**src/rtl/muldiv_unit.sv**
```systemverilog
`timescale 1ns/1ps
// Iterative RV32M multiply/divide unit: one result bit per clock behind a start/busy/done handshake.
// Multiply is shift-add on a double-width accumulator; divide is restoring on operand magnitudes.
module muldiv_unit #(
    parameter int XLEN      = 32,
    parameter bit EARLY_OUT = 1'b1
) (
    input  logic            clk,
    input  logic            reset,
    input  logic            start,
    input  logic [2:0]      op,
    input  logic [XLEN-1:0] in_1,
    input  logic [XLEN-1:0] in_2,
    input  logic [4:0]      rd_in,
    input  logic            flush,
    output logic            busy,
    output logic            done,
    output logic [XLEN-1:0] result,
    output logic [4:0]      rd_out
);
    localparam int CW = $clog2(XLEN + 1);
    localparam int W2 = 2 * XLEN;
    localparam logic [XLEN-1:0] MIN_NEG = {1'b1, {(XLEN-1){1'b0}}};

    typedef enum logic [1:0] {IDLE, CALC, DONE} state_t;
    state_t state, state_nxt;

    function automatic logic [XLEN-1:0] fix_sign(input logic [XLEN-1:0] mag, input logic neg);
        return neg ? -mag : mag;
    endfunction

    logic                   div_signed_in, div_zero_in, div_ovf_in, special_in;
    logic                   neg_a_in, neg_b_in;
    logic [XLEN-1:0]        special_res_in;
    logic signed [W2-1:0]   mcand_in;

    logic [2:0]             op_q;
    logic [4:0]             rd_q;
    logic                   special_q;
    logic [XLEN-1:0]        special_res_q;
    logic signed [W2-1:0]   acc, mcand, acc_nxt;
    logic [XLEN-1:0]        mplier;
    logic                   mul_b_signed;
    logic [XLEN-1:0]        rem, rem_nxt, quot, quot_nxt, dvsr;
    logic [XLEN:0]          rem_sh, diff;
    logic                   neg_q, neg_r;
    logic [CW-1:0]          count;
    logic                   last_iter, accept, early_fin, finish;
    logic [XLEN-1:0]        final_res;

    always_comb begin
        div_signed_in = ~op[0];
        div_zero_in   = (in_2 == '0);
        div_ovf_in    = div_signed_in && (in_1 == MIN_NEG) && (in_2 == '1);
        special_in    = op[2] && (div_zero_in || div_ovf_in);
        if (div_zero_in)
            special_res_in = op[1] ? in_1 : '1;
        else
            special_res_in = op[1] ? '0 : MIN_NEG;
        neg_a_in = div_signed_in && in_1[XLEN-1];
        neg_b_in = div_signed_in && in_2[XLEN-1];
        // MULH and MULHSU treat rs1 as signed; rs2 sign is handled on the last iteration
        if (op == 3'd1 || op == 3'd2)
            mcand_in = {{XLEN{in_1[XLEN-1]}}, in_1};
        else
            mcand_in = {{XLEN{1'b0}}, in_1};
    end

    always_comb begin
        last_iter = (count == CW'(XLEN - 1));
        acc_nxt   = acc;
        // A signed multiplier's top bit weighs -2^(XLEN-1), so it subtracts
        if (mplier[0])
            acc_nxt = (last_iter && mul_b_signed) ? acc - mcand : acc + mcand;
        rem_sh = {rem, quot[XLEN-1]};
        diff   = rem_sh - {1'b0, dvsr};
        if (diff[XLEN]) begin
            rem_nxt  = rem_sh[XLEN-1:0];
            quot_nxt = {quot[XLEN-2:0], 1'b0};
        end else begin
            rem_nxt  = diff[XLEN-1:0];
            quot_nxt = {quot[XLEN-2:0], 1'b1};
        end
        if (special_q)
            final_res = special_res_q;
        else if (!op_q[2])
            final_res = (op_q[1:0] == 2'd0) ? acc_nxt[XLEN-1:0] : acc_nxt[W2-1:XLEN];
        else if (op_q[1])
            final_res = fix_sign(rem_nxt, neg_r);
        else
            final_res = fix_sign(quot_nxt, neg_q);
    end

    always_comb begin
        state_nxt = state;
        busy      = 1'b0;
        done      = 1'b0;
        accept    = 1'b0;
        early_fin = 1'b0;
        finish    = 1'b0;
        case (state)
            IDLE: begin
                if (start && !flush) begin
                    accept = 1'b1;
                    if (EARLY_OUT && special_in) begin
                        early_fin = 1'b1;
                        state_nxt = DONE;
                    end else begin
                        state_nxt = CALC;
                    end
                end
            end
            CALC: begin
                busy = 1'b1;
                if (flush) begin
                    state_nxt = IDLE;
                end else if (last_iter) begin
                    finish    = 1'b1;
                    state_nxt = DONE;
                end
            end
            DONE: begin
                busy      = 1'b1;
                done      = 1'b1;
                state_nxt = IDLE;
            end
            default: state_nxt = IDLE;
        endcase
    end

    always_ff @(posedge clk or negedge reset) begin
        if (!reset)
            state <= IDLE;
        else
            state <= state_nxt;
    end

    // Result and tag change only when an operation completes, so a flush leaves them intact
    always_ff @(posedge clk or negedge reset) begin
        if (!reset) begin
            count  <= '0;
            result <= '0;
            rd_out <= '0;
        end else begin
            if (accept)
                count <= '0;
            else if (state == CALC && !flush)
                count <= count + 1'b1;
            if (early_fin) begin
                result <= special_res_in;
                rd_out <= rd_in;
            end else if (finish) begin
                result <= final_res;
                rd_out <= rd_q;
            end
        end
    end

    always_ff @(posedge clk) begin
        if (accept) begin
            op_q          <= op;
            rd_q          <= rd_in;
            special_q     <= special_in;
            special_res_q <= special_res_in;
            acc           <= '0;
            mcand         <= mcand_in;
            mplier        <= in_2;
            mul_b_signed  <= (op == 3'd1);
            rem           <= '0;
            quot          <= neg_a_in ? -in_1 : in_1;
            dvsr          <= neg_b_in ? -in_2 : in_2;
            neg_q         <= neg_a_in ^ neg_b_in;
            neg_r         <= neg_a_in;
        end else if (state == CALC) begin
            acc    <= acc_nxt;
            mcand  <= mcand << 1;
            mplier <= mplier >> 1;
            rem    <= rem_nxt;
            quot   <= quot_nxt;
        end
    end

endmodule

```
**config.mk**
```make
export PLATFORM = ihp-sg13g2
export DESIGN_NAME = muldiv_unit
export DESIGN_NICKNAME = d
export VERILOG_FILES = /design/src/rtl/muldiv_unit.sv
export SDC_FILE = /design/constraint.sdc
export NUM_CORES = 1
export LEC_CHECK = 0
export BUFFER_PORTS_ARGS = -buffer_cell sg13g2_buf_4
export CAP_MARGIN = 20
export CORE_ASPECT_RATIO = 1.5
export CORE_UTILIZATION = 26
export CTS_BUF_LIST = sg13g2_buf_4 sg13g2_buf_8
export CTS_CLUSTER_SIZE = 5
export DETAILED_ROUTE_END_ITERATION = 7
export GPL_TIMING_DRIVEN = 0
export PLACE_DENSITY = 0.36
export SLEW_MARGIN = 10
export SYNTH_ARGS = -nofsm -noshare
export SYNTH_HDL_FRONTEND = slang
export SYNTH_SLANG_ARGS = --single-unit
export TNS_END_PERCENT = 100
```
**constraint.sdc**
```tcl
create_clock -name clk -period 7.6 [get_ports clk]
set_clock_uncertainty 0.15 [all_clocks]
set_input_delay 0.76 -clock clk [delete_from_list [all_inputs] [get_ports clk]]
set_output_delay 0.76 -clock clk [all_outputs]
set_load 0.03 [all_outputs]
```
==> metrics.yaml <==
critPathMaxFanout: 8
yosysTopAreaCell: "dfrbpq_1"
post_drt_wl_per_cell_um: 42.2
htree_num_levels: 4
outcome: "finished with violations"
fp-row-count: 144
top_layer_used: "Metal5"
synth.yosys.seq_area_share_pct: 32.6
grt.total_usage_pct: 10.9
number_of_buffers_added_by_the_clock_tree_synthesis_step: 86
grt_max_degree: 17
dr_wl_metal3_mm: 73.2
top_cells_by_area_synth: "dfrbpq_1 (33%), o21ai_1 (8.5%), xnor2_1 (7.7%)"
holdCritPathClass: "flip-flop to flip-flop"
slew_violations: 0
net-switching-power_w: 0.00383
worstRegToRegCells: 40
detailroute.wirelength.metal4_mm: 14.1
clkTransAtPathRegs_ns: 0.03
start_util_pct: 26.2
netlist.area_leader.share_pct: 32.6
synth_cell_type_count: 39
io-pin-count: 115
dp_hpwl_mm: 168
timing.final.crit_period_ns: 6.98
cts.root.buffer_cell: "buf_8"
worstSetupEndpointType: "flip-flop"
swShare_pct: 40.7
critical_path.reg2reg.endpoint: "result[29]"
syn_area_per_cell_um2: 12.9
setup-violations-final: 0
chipHeight_um: 582
place.port_buffers: 75
arrival_ns: 7.10
global_route_wire_length_before_repair_mm: 268
hold_buffers: 0
r2r-start: "mul_b_signed"
routed_wl_mm: 199
min_from: "dvsr[4]"
remaining_drc_errors: 0
internal_power_consumption_w: 0.00558
r2r_setup_slack_ns: 0.62
combinationalPowerShare_pct: 49.4
worst-setup-path-type: "flip-flop to flip-flop"
place_congestion: 0.504
cts_tree: "built"
slew-limit-headroom_pct: 57.7
max-vdd-ir-drop_v: 0.00520
leakage_nw: 8840
max_cap_viol_count: 0
holdPathStages: 2
sequentialPowerShare_pct: 33.7
post_route_standard_cell_area_excluding_fillers_um2: 59200
hold_slack_ns: 0.133
die_outline_area_um2: 233000
final_min_period_over_clock_period_pct: 91.9
ratio_of_cells_with_drive_above_1_in_the_final_layout_pct: 6.81
max_freq_mhz: 143
syn_inst: 4008
power_frac_clock_pct: 16.9
total_power_w: 0.00942
clock_tree.buffer_depth: 3
die_w_um: 400
synthesis.area_um2: 51900
max_fanout_violation_count: 1
timing_worst_slew_pin_value_ns: 1.06
design.final.nets: 4781
detail-route-antenna-nets: 0
grt_remaining_overflow: 0
detailedRoute.firstIterationViolations: 2318
diodes: 0
synth_top_flop_cell: "dfrbpq_1"
timing.critical_path.slowest_stage_cell: "buf_1"
yosysWarnings: 1
cellPowerDensity_nw_per_um2: 159
num-fill-cells: 14000
required_time_worst_endpoint_ns: 7.72
totalNegativeSetupSlack_ns: 0
worst_skew_pair.late_latency_ns: 0.42
route.layer.metal2.wl_mm: 112
detailed_place.area_um2: 56800
routed_via_density: 6.38
core-area_um2: 198000
clock_sinks: 345
drt-pass1-iter-count: 5
final-hold-violation-count: 0
rsz_0062_raised_after_global_routing: "false"
failed_checks: "fanout limit"
timing.critical_path.from_type: "flip-flop"
detailroute.via_count: 30100
floorplan.tapcells: 0
number_of_antenna_violations_at_the_first_check_in_global_routing: 8
critical-path-max-stage-delay_ns: 0.34
area_growth_pct: 14.0
worstHoldEndpoint: "dvsr[4]"
yosys_register_bits: 345
number_of_global_route_vias_before_repair: 29000
placed cells by master, fill, tap and decap left out, drive strengths merged:
cell and instances:
nor2b 68, and3 11, a21oi 248, inv 193, and4 11, nor2 301
nand2b 112, nand3b 24, and2 48, a221oi 49, xnor2 274, nand3 170
tiehi 300, nor3 110, dfrbpq 345, a22oi 167, a21o 80, nand2 483
or2 40, nor4 32, nand4 26, buf 910, o21ai 489, or3 24
mux2 58, or4 13, xor2 128
power groups by stage:
stage | logic, W | registers, W | clock network (W)
finish | 0.00465 | 0.00317 | 0.00160
global route | 0.00513 | 0.00320 | 0.00170
CTS | 0.00467 | 0.00317 | 0.00161
detailed placement | 0.00464 | 0.00319 | 0
global placement | 0.00451 | 0.00319 | 0
floorplan | 0.00297 | 0.00315 | 0
sequential cells by signal, indices dropped and copies added (netlist names), 6 cells and up:
signal         cells
acc               64
count              6
result            32
mcand             64
rem               32
quot              32
mplier            32
special_res_q     32
dvsr              32
how the worst max path moves through the flow:
stage,startpoint,to,cells past startpoint
final,mul_b_signed,result[29],40
after global placement,mul_b_signed,result[26],33
after CTS,mul_b_signed,result[26],41
after detailed placement,mul_b_signed,result[26],41
after floorplan,mcand[3],result[31],37
after global routing,mul_b_signed,result[30],46
Yosys cell counts (13+ instances only):
| cell type | count |
|---|---|
| nor2_1 | 295 |
| a221oi_1 | 49 |
| a21o_1 | 79 |
| buf_4 | 32 |
| xor2_1 | 128 |
| xnor2_1 | 274 |
| inv_1 | 190 |
| nor3_1 | 104 |
| buf_2 | 57 |
| a22oi_1 | 167 |
| a21oi_1 | 242 |
| nand4_1 | 26 |
| nand2_1 | 479 |
| or3_1 | 24 |
| or2_1 | 40 |
| dfrbpq_1 | 345 |
| nand2b_1 | 111 |
| nor4_1 | 23 |
| buf_1 | 402 |
| nand3_1 | 170 |
| nor2b_1 | 68 |
| o21ai_1 | 489 |
| nand3b_1 | 24 |
| or4_1 | 13 |
| mux2_1 | 58 |
| and2_1 | 48 |
metrics by stage:
stage                     worst slack [ns]  util [%]  instances
after floorplan                       3.02         -       4307
after global placement               0.936      27.8       4382
after detailed placement            -0.676      28.7       4611
after CTS                           0.0497      29.8       4708
after global routing                0.0431      29.8       4714
final                                0.615      29.8       4714
logic make-up after synthesis:
logic type      after synthesis  synth area share [%]
simple gates               1473                  24.2
compound gates             1033                  19.8
buf+inv                     696                  10.1
xor+xnor                    402                  11.2
other cells                   1                0.0140
mux                          58                  2.03
flops                       345                  32.6
cell type report:
type	instances	area [um^2]	share of cell area [%]
multi-input combinational	2966	29700	50.2
sequential	345	16900	28.6
buffer	503	4200	7.10
timing repair buffer	310	2810	4.76
clock buffer	97	2290	3.87
tie	300	2180	3.68
inverter	193	1060	1.78
worst max-delay path, delay by kind of cell (launching register included):
kind | cells | cell delay, ns
flops | 1 | 0.28
buf+inv | 13 | 2.66
simple gates | 6 | 0.64
compound gates | 19 | 2.87
xor+xnor | 2 | 0.24
timing repair:
| action | CTS | global route |
|---|---|---|
| pin swaps | 1 | 3 |
| setup buffers | 0 | 6 |
| gates resized for setup | 4 | 5 |
| setup endpoints to repair | 12 | 9 |
metal layers:
metal   global-route usage [%]  up-vias
Metal1                       -    14800
Metal2                    29.3    14400
Metal3                    14.4      942
Metal4                    1.64        8
Metal5                       0        -
Power figures use the tool's default switching activity.
